$ cat src/rtl/memory_access_if.sv
// Bus between the execute stage and the memory-access stage of the pipeline.
// The master drives the EX/MEM request side; the slave returns the MEM/WB results.
interface memory_access_if;
  logic [31:0] ALUout;
  logic [31:0] ALUoutBK;
  logic [4:0]  XM_RD;
  logic [2:0]  XM_MemCtr;
  logic [31:0] XM_RegtoMem;
  logic [2:0]  XM_BranchCtr;
  logic [31:0] XM_BranchAddr;

  logic [31:0] MW_Result;
  logic [4:0]  MW_RD;
  logic        MW_RegWrite;
  logic        MEM_stall;
  logic        MW_BranchTaken;
  logic [31:0] MW_BranchAddr;
  logic        MW_Misalign;

  modport master (
    output ALUout, ALUoutBK, XM_RD, XM_MemCtr, XM_RegtoMem, XM_BranchCtr, XM_BranchAddr,
    input  MW_Result, MW_RD, MW_RegWrite, MEM_stall, MW_BranchTaken, MW_BranchAddr, MW_Misalign
  );

  modport slave (
    input  ALUout, ALUoutBK, XM_RD, XM_MemCtr, XM_RegtoMem, XM_BranchCtr, XM_BranchAddr,
    output MW_Result, MW_RD, MW_RegWrite, MEM_stall, MW_BranchTaken, MW_BranchAddr, MW_Misalign
  );
endinterface

$ cat src/rtl/memory_access.sv
// Memory-access pipeline stage: word data memory, HI/LO divide registers, branch redirect.
// Loads take two cycles (stall for one); every other op completes in one registered cycle.
module memory_access #(
  parameter int unsigned DEPTH_LOG2 = 6
) (
  input logic              clk,
  input logic              rst,
  memory_access_if.slave   bus_io
);

  localparam int unsigned Depth = 1 << DEPTH_LOG2;

  localparam logic [2:0] OpAlu  = 3'd0;
  localparam logic [2:0] OpLw   = 3'd1;
  localparam logic [2:0] OpSw   = 3'd2;
  localparam logic [2:0] OpDiv  = 3'd3;
  localparam logic [2:0] OpMfhi = 3'd4;
  localparam logic [2:0] OpMflo = 3'd5;

  typedef enum logic [0:0] {StIdle, StLoadWait} state_e;

  state_e                state_q;
  logic [31:0]           result_q;
  logic [4:0]            rd_q;
  logic                  regwrite_q;
  logic                  stall_q;
  logic                  branch_q;
  logic [31:0]           baddr_q;
  logic                  misalign_q;
  logic [31:0]           hi_q;
  logic [31:0]           lo_q;
  logic [DEPTH_LOG2-1:0] ld_idx_q;
  logic [4:0]            ld_rd_q;

  logic [31:0]           mem_q [Depth];

  logic [DEPTH_LOG2-1:0] idx;
  logic                  aligned;
  logic                  mem_we;

  // Upper address bits are dropped so accesses wrap within the array.
  assign idx     = bus_io.ALUout[DEPTH_LOG2+1:2];
  assign aligned = (bus_io.ALUout[1:0] == 2'b00);
  // Reset wins over a coincident store; stores presented during a stall are dropped.
  assign mem_we  = !rst && (state_q == StIdle) && (bus_io.XM_MemCtr == OpSw) && aligned;

  // Memory has no reset so its contents survive rst.
  always_ff @(posedge clk) begin
    if (mem_we) begin
      mem_q[idx] <= bus_io.XM_RegtoMem;
    end
  end

  always_ff @(posedge clk) begin
    if (rst) begin
      state_q    <= StIdle;
      result_q   <= '0;
      rd_q       <= '0;
      regwrite_q <= 1'b0;
      stall_q    <= 1'b0;
      branch_q   <= 1'b0;
      baddr_q    <= '0;
      misalign_q <= 1'b0;
      hi_q       <= '0;
      lo_q       <= '0;
      ld_idx_q   <= '0;
      ld_rd_q    <= '0;
    end else begin
      branch_q   <= 1'b0;
      misalign_q <= 1'b0;
      unique case (state_q)
        StIdle: begin
          regwrite_q <= 1'b0;
          stall_q    <= 1'b0;
          if (bus_io.XM_BranchCtr != 3'd0) begin
            branch_q <= 1'b1;
            baddr_q  <= bus_io.XM_BranchAddr;
          end
          case (bus_io.XM_MemCtr)
            OpAlu: begin
              result_q   <= bus_io.ALUout;
              rd_q       <= bus_io.XM_RD;
              regwrite_q <= 1'b1;
            end
            OpLw: begin
              if (aligned) begin
                ld_idx_q <= idx;
                ld_rd_q  <= bus_io.XM_RD;
                stall_q  <= 1'b1;
                state_q  <= StLoadWait;
              end else begin
                misalign_q <= 1'b1;
              end
            end
            OpSw: begin
              if (!aligned) begin
                misalign_q <= 1'b1;
              end
            end
            OpDiv: begin
              hi_q <= bus_io.ALUout;
              lo_q <= bus_io.ALUoutBK;
            end
            OpMfhi: begin
              result_q   <= hi_q;
              rd_q       <= bus_io.XM_RD;
              regwrite_q <= 1'b1;
            end
            OpMflo: begin
              result_q   <= lo_q;
              rd_q       <= bus_io.XM_RD;
              regwrite_q <= 1'b1;
            end
            default: ;
          endcase
        end
        StLoadWait: begin
          // Inputs this cycle are ignored; upstream re-presents them once stall drops.
          result_q   <= mem_q[ld_idx_q];
          rd_q       <= ld_rd_q;
          regwrite_q <= 1'b1;
          stall_q    <= 1'b0;
          state_q    <= StIdle;
        end
        default: state_q <= StIdle;
      endcase
    end
  end

  assign bus_io.MW_Result      = result_q;
  assign bus_io.MW_RD          = rd_q;
  assign bus_io.MW_RegWrite    = regwrite_q;
  assign bus_io.MEM_stall      = stall_q;
  assign bus_io.MW_BranchTaken = branch_q;
  assign bus_io.MW_BranchAddr  = baddr_q;
  assign bus_io.MW_Misalign    = misalign_q;

endmodule

$ cat src/flat_wrapper.sv
// flat-port wrapper written by rule: the top's interface ports become plain ports
module memory_access_flat 
#(
  parameter int unsigned DEPTH_LOG2 = 6
)
  (clk, rst, bus_io_ALUout, bus_io_ALUoutBK, bus_io_XM_RD, bus_io_XM_MemCtr, bus_io_XM_RegtoMem, bus_io_XM_BranchCtr, bus_io_XM_BranchAddr, bus_io_MW_Result, bus_io_MW_RD, bus_io_MW_RegWrite, bus_io_MEM_stall, bus_io_MW_BranchTaken, bus_io_MW_BranchAddr, bus_io_MW_Misalign);
  memory_access_if bus_io_i ();
  input logic clk;
  input logic rst;
  input wire logic [$bits(bus_io_i.ALUout)-1:0] bus_io_ALUout;
  input wire logic [$bits(bus_io_i.ALUoutBK)-1:0] bus_io_ALUoutBK;
  input wire logic [$bits(bus_io_i.XM_RD)-1:0] bus_io_XM_RD;
  input wire logic [$bits(bus_io_i.XM_MemCtr)-1:0] bus_io_XM_MemCtr;
  input wire logic [$bits(bus_io_i.XM_RegtoMem)-1:0] bus_io_XM_RegtoMem;
  input wire logic [$bits(bus_io_i.XM_BranchCtr)-1:0] bus_io_XM_BranchCtr;
  input wire logic [$bits(bus_io_i.XM_BranchAddr)-1:0] bus_io_XM_BranchAddr;
  output wire logic [$bits(bus_io_i.MW_Result)-1:0] bus_io_MW_Result;
  output wire logic [$bits(bus_io_i.MW_RD)-1:0] bus_io_MW_RD;
  output wire logic [$bits(bus_io_i.MW_RegWrite)-1:0] bus_io_MW_RegWrite;
  output wire logic [$bits(bus_io_i.MEM_stall)-1:0] bus_io_MEM_stall;
  output wire logic [$bits(bus_io_i.MW_BranchTaken)-1:0] bus_io_MW_BranchTaken;
  output wire logic [$bits(bus_io_i.MW_BranchAddr)-1:0] bus_io_MW_BranchAddr;
  output wire logic [$bits(bus_io_i.MW_Misalign)-1:0] bus_io_MW_Misalign;
  assign bus_io_i.ALUout = bus_io_ALUout;
  assign bus_io_i.ALUoutBK = bus_io_ALUoutBK;
  assign bus_io_i.XM_RD = bus_io_XM_RD;
  assign bus_io_i.XM_MemCtr = bus_io_XM_MemCtr;
  assign bus_io_i.XM_RegtoMem = bus_io_XM_RegtoMem;
  assign bus_io_i.XM_BranchCtr = bus_io_XM_BranchCtr;
  assign bus_io_i.XM_BranchAddr = bus_io_XM_BranchAddr;
  assign bus_io_MW_Result = bus_io_i.MW_Result;
  assign bus_io_MW_RD = bus_io_i.MW_RD;
  assign bus_io_MW_RegWrite = bus_io_i.MW_RegWrite;
  assign bus_io_MEM_stall = bus_io_i.MEM_stall;
  assign bus_io_MW_BranchTaken = bus_io_i.MW_BranchTaken;
  assign bus_io_MW_BranchAddr = bus_io_i.MW_BranchAddr;
  assign bus_io_MW_Misalign = bus_io_i.MW_Misalign;
  memory_access #(.DEPTH_LOG2(DEPTH_LOG2)) u_core (.clk(clk), .rst(rst), .bus_io(bus_io_i));
endmodule
$ cat config.mk
export PLATFORM = asap7
export DESIGN_NAME = memory_access_flat
export DESIGN_NICKNAME = d
export VERILOG_FILES = /design/src/rtl/memory_access_if.sv /design/src/rtl/memory_access.sv /design/src/flat_wrapper.sv
export SDC_FILE = /design/constraint.sdc
export NUM_CORES = 2
export LEC_CHECK = 0
export CORE_ASPECT_RATIO = 0.7
export CORE_MARGIN = 2
export CORE_UTILIZATION = 50
export CORNER = WC
export CTS_BUF_LIST = BUFx4_ASAP7_75t_R BUFx8_ASAP7_75t_R
export DETAILED_ROUTE_END_ITERATION = 6
export DONT_BUFFER_PORTS = 1
export GPL_ROUTABILITY_DRIVEN = 0
export PLACE_DENSITY = 0.68
export SYNTH_ARGS = -nofsm -noshare
export SYNTH_HDL_FRONTEND = slang
export SYNTH_SLANG_ARGS = --single-unit
$ cat constraint.sdc
# times in ps, capacitances in fF
create_clock -name clk -period 1080 [get_ports clk]
set_input_delay 54 -clock clk [delete_from_list [all_inputs] [get_ports clk]]
set_output_delay 54 -clock clk [all_outputs]
set_load 0.5 [all_outputs]
# Yosys cells after proc, flatten, opt, wreduce, memory -nomap -nowiden
# Memories as Yosys holds them, arrays and structs flattened. A register that Yosys moved wholly into a read port is not among the register bits.
# Cells that the tools add are included.
# word_totals
ff_bits,148
mem_count,1
ramBits,2048
output_inout_bits,73
# mem_list
memory,words,word_bits,read_ports,rd_ports_with_merged_regs,wr,line_no,text
u_core.mem_q,64,32,1,1,1,memory_access.sv:35,logic [31:0] mem_q [Depth];
# op_classes
n_bitwise,2
mux,15
n_reduce_logical,14
eq_ne,7
# ops
operator,count
32-bit case mux with 3 select lines,1
32-bit case mux with 2 select lines,1
6-bit 2-to-1 mux,2
5-bit case mux with 2 select lines,1
1-bit 2-to-1 mux,7
3-bit by 2-bit equality test with 1-bit output (second input constant),2
3-bit equality test (second input constant),2
3-bit OR reduction,2
5-bit 2-to-1 mux,1
4-bit != test (second input constant),1
1-bit case mux with 2 select lines,2
2-bit AND reduction,2
2-bit OR reduction,2
3-bit by 1-bit equality test with 1-bit output (second input constant),1
1-bit logical AND,3
3-bit zero test,1
3-bit AND reduction,1
3-bit nonzero test,1
2-bit zero test,1
2-bit != test (second input constant),1
1-bit NOT,2
1-bit zero test,1

# Longest topological paths before layout
# logic_depth
ltp_word,6
ltp_mapped,12
mapped_depth_nobuf,8

# Worst setup path before layout
# OpenSTA, ideal clock, no wires.
# synth_timing
path_kind,reg2reg
from,reg with a tool-made name
to,reg u_core.result_q[0] (netlist: u_core.bus_io.MW_Result[0])
t_required_ps,1050.0
setup_time_ps,30.0
synth_period_minus_slack_ps,545.5
arrival_time_ps,515.5
path_stages_with_launch,12
slack_ps,534.5
cell_sequence,DFFHQNx1 > INVx2 > AND2x2 > BUFx2 > BUFx2 > BUFx2 > BUFx3 > AOI21x1 > AND3x1 > OR3x1 > AO33x2 > OAI21x1
# synth_rtl
item,line_no,text
to (signal assigned),memory_access.sv:81,result_q <= bus_io.ALUout;
to (signal assigned),memory_access.sv:105,result_q <= hi_q;
to (signal assigned),memory_access.sv:110,result_q <= lo_q;
to (decl),memory_access.sv:23,logic [31:0] result_q;

==> results.py <==
metrics = {
    "routing": {
        "routed_via_density": 9.13,
        "detailroute.via_count": 114372,
        "wl_per_cell_microns": 3.62,
        "route.detailed.drc": 0,
        "initialDrtViolationCount": 2676,
        "ant_nets": 0,
        "drt_pass1_iterations": 5,
        "wl_microns": 45300,
    },
    "sta": {
        "post-route-min-period_ps": 890,
        "grt_setup_unrepaired": "no",
        "max_slew_margin_pct": 1.24,
        "finalSetupViolations": 0,
        "report.final.slew_viol_count": 0,
        "timing_hold_violations_final": 0,
        "timing.setup.tns_ps": 0,
        "worst_clock_skew_ps": 15.4,
        "layout_worst_path_cycle_share_pct": 82.4,
        "maxClockFrequency_ghz": 1.12,
        "worst_pin_slew_ps": 316,
    },
    "final_layout": {
        "design_area_sq_mm": 0.00158,
        "ant_cells": 0,
        "fraction_of_final_layout_cells_with_drive_strength_greater_than_1_pct": 40.0,
        "fillers": 14320,
        "area.growth.synth_to_final_pct": 4.66,
        "final_nets": 11998,
        "area_taken_by_multi_input_logic_gates_sq_um": 724,
        "seqCellArea_sq_um": 642,
        "final_cells": 12531,
    },
    "critical_path": {
        "worst-path-max-fanout": 47,
        "timing.critical_path.slowest_stage_cell": "DFFHQNx3",
        "worstSetupEndpointType": "register",
        "crit_path_category": "reg -> reg",
        "cp-start-kind": "register",
        "max_stage_delay_ps": 159,
        "critPathRequiredTime_ps": 1244,
        "cp_data_arrival_time_ps": 1053,
        "cp_cell_sequence": "INVx6 -> AND2x2 -> BUFx6f -> BUFx5 -> OA211x2 -> OR4x1 -> NAND3x1 -> AO33x2 -> OAI21x1 -> BUFx2",
    },
    "run_status": {
        "outcome": "finished clean",
    },
    "yosys": {
        "synth_area_leaders": "DFFHQNx1 (43%), OA21x2 (13%), NAND2x1 (13%)",
        "netlist_area_sq_mm": 0.00151,
        "seq_area_frac_synth_pct": 42.6,
        "synth_fp_nets": 12022,
        "yosys.area_share.xor_xnor_pct": 0.0106,
        "synth_area_leader_cell": "DFFHQNx1",
        "synth-compound-area-share_pct": 29.4,
        "post_synth_num_cell_types": 32,
        "synth_area_per_cell_sq_um": 0.127,
        "netlist_instances": 11881,
        "synthSimpleGateAreaFrac_pct": 18.7,
        "main_combinational_cell_family_by_area_after_synthesis": "compound AO/OA/AOI/OAI gates",
        "yosys_warnings": 1,
        "synthAdderAreaFrac_pct": 0,
        "postSynthRegisterBits": 2202,
        "synth_top_area_share_pct": 42.6,
    },
    "floorplanning": {
        "die_area_sq_mm": 0.00348,
        "die_w_microns": 69.6,
        "die_height_microns": 49.9,
        "core_footprint_sq_mm": 0.00299,
        "ios": 214,
        "cell_rows": 169,
        "initial_core_util_pct": 50.4,
    },
    "clock_network": {
        "clk_transition_reported_paths_ps": 24,
        "cts_tree": "built",
        "cts.path.max_buffers": 4,
        "cts_root_buffer": "BUFx8",
        "holdBufCountCts": 788,
        "tritoncts_buffers": 266,
        "cts_max_level": 5,
        "cts_setup_buffers": 0,
        "clk_latency_ps": 182,
        "clkSinkCount": 2202,
    },
    "power": {
        "leakage_nw": 22700,
        "worst_ir_drop_vdd_v": 0.00110,
        "power_density_mw_per_mm2": 2430,
    },
    "grt": {
        "grt_overflow": 0,
        "pin_count_of_the_biggest_net_entering_global_routing": 78,
        "global_route_wire_length_before_repair_microns": 63400,
        "via_count_of_the_first_global_routing_pass": 96991,
        "grtUsageTotal_pct": 14.9,
    },
    "flow_run": {
        "maxCapViolCount": 0,
    },
    "placed_design": {
        "dpl_cell_area_sq_mm": 0.00145,
        "hpwl_microns": 25000,
        "total_placed_cells_including_tap_cells": 11302,
        "io_buffer_count": 0,
    },
    "worst_hold_path": {
        "holdCritPathClass": "in -> reg",
    },
}
[logic make-up (layout without fill, tap and decap cells)]
logic type | after synthesis | in the layout
compound gates | 4263 | 4263
simple gates | 3160 | 3160
buf+inv | 2255 | 2396
flops | 2202 | 2202
xor+xnor | 1 | 1
[power by group]
| group | leakage, nW | switching [mW] | internal, mW |
|---|---|---|---|
| registers | 6610 | 0.0144 | 1.94 |
| clock network | 1210 | 0.683 | 0.888 |
| logic | 14800 | 0.153 | 0.122 |
| total | 22700 | 0.850 | 2.95 |
[metrics by stage]
| step | util, % | power (mW) | setup WS [ps] | hold WS, ps |
|---|---|---|---|---|
| 4_1_cts | 52.7 | 3.80 | 219 | 0.0217 |
| 2_1_floorplan | - | 2.23 | 534 | 68.8 |
| 3_3_place_gp | 48.4 | 2.22 | 246 | 51.3 |
| 6_report | 52.8 | 3.82 | 190 | 15.2 |
| 5_1_grt | 52.8 | 3.89 | 198 | 4.16 |
| 3_5_place_dp | 48.4 | 2.22 | 236 | 51.4 |
[final cells by class]
class	count	share of cell area [%]
Tap cell	509	0.941
Timing Repair Buffer	1047	5.64
Clock inverter	24	0.105
Clock buffer	409	4.07
Sequential cell	2202	40.7
Multi-Input combinational cell	7424	45.9
Inverter	916	2.56
[per-layer routing]
layer	GRT usage (%)	vias to the layer above	wire [microns]
M6	0	2	7
M3	29.0	9937	20700
M2	35.1	63564	15600
M5	3.03	10	1420
M7	0	-	9
M1	-	39866	-
M4	6.05	993	7630
[sequential cells by signal, indices dropped and copies added, names as in the netlist, 5 cells and up, named ones only]
| register | flops |
|---|---|
| u_core.mem_q | 2048 |
| u_core.bus_io.MW_BranchAddr | 32 |
| u_core.lo_q | 32 |
| u_core.ld_rd_q | 5 |
| u_core.ld_idx_q | 6 |
| u_core.bus_io.MW_RD | 5 |
| u_core.hi_q | 32 |
| u_core.bus_io.MW_Result | 32 |
[critical path: cells and delay by family (launching register included)]
kind            cells  cell delay [ps]
compound gates      3              171
simple gates        3              201
flops               1              159
buf+inv             4              284
[cells in the mapped netlist]
master and instances:
OA33x2 17, NAND2x1 2219, AO221x1 18, OR5x1 1, AND2x2 151, AO32x1 19
NOR2x1 17, OA31x2 1, OA211x2 1059, BUFx3 74, BUFx4f 4, NAND2x2 3
AO33x2 11, AOI211x1 42, BUFx12f 2, AND3x1 312, OR3x1 126, AND5x1 2
OR4x1 171, OAI21x1 40, OA21x2 1954, INVx1 913, XOR2x2 1, NAND3x1 35
BUFx2 1250, BUFx6f 9, DFFHQNx1 2202, AOI21x1 64, AND4x1 8, INVx2 3
AO21x1 1038, OR2x2 115
[cell usage in the layout (no fill, tap or decap), types with 18 or more instances in the layout]
master / synthesis / final
DFFHQNx1: 2202 / 2196
AO32x1: 19 / 19
AOI21x1: 64 / 64
BUFx4: 0 / 101
NAND2x1: 2219 / 2219
OR4x1: 171 / 171
AOI211x1: 42 / 42
BUFx6f: 9 / 37
AO21x1: 1038 / 1038
OA211x2: 1059 / 1059
AO221x1: 18 / 18
INVx1: 913 / 908
NAND3x1: 35 / 35
OA21x2: 1954 / 1954
OR3x1: 126 / 126
AND2x2: 151 / 151
BUFx3: 74 / 53
BUFx8: 0 / 347
AND3x1: 312 / 312
BUFx2: 1250 / 844
OR2x2: 115 / 115
OAI21x1: 40 / 40
BUFx5: 0 / 68
[final timing paths]
path	from	end	slack, ps	cells after the start
worst min register to register	u_core.mem_q[19][12]	u_core.mem_q[19][12]	80	1
worst max register to register	register	u_core.bus_io.MW_Result[3]	190	10
worst min-delay path	bus_io_XM_RegtoMem[4]	u_core.mem_q[42][4]	15	5
worst max-delay path	register	u_core.bus_io.MW_Result[3]	190	10
No activity file was read; power rests on OpenSTA's default activity.
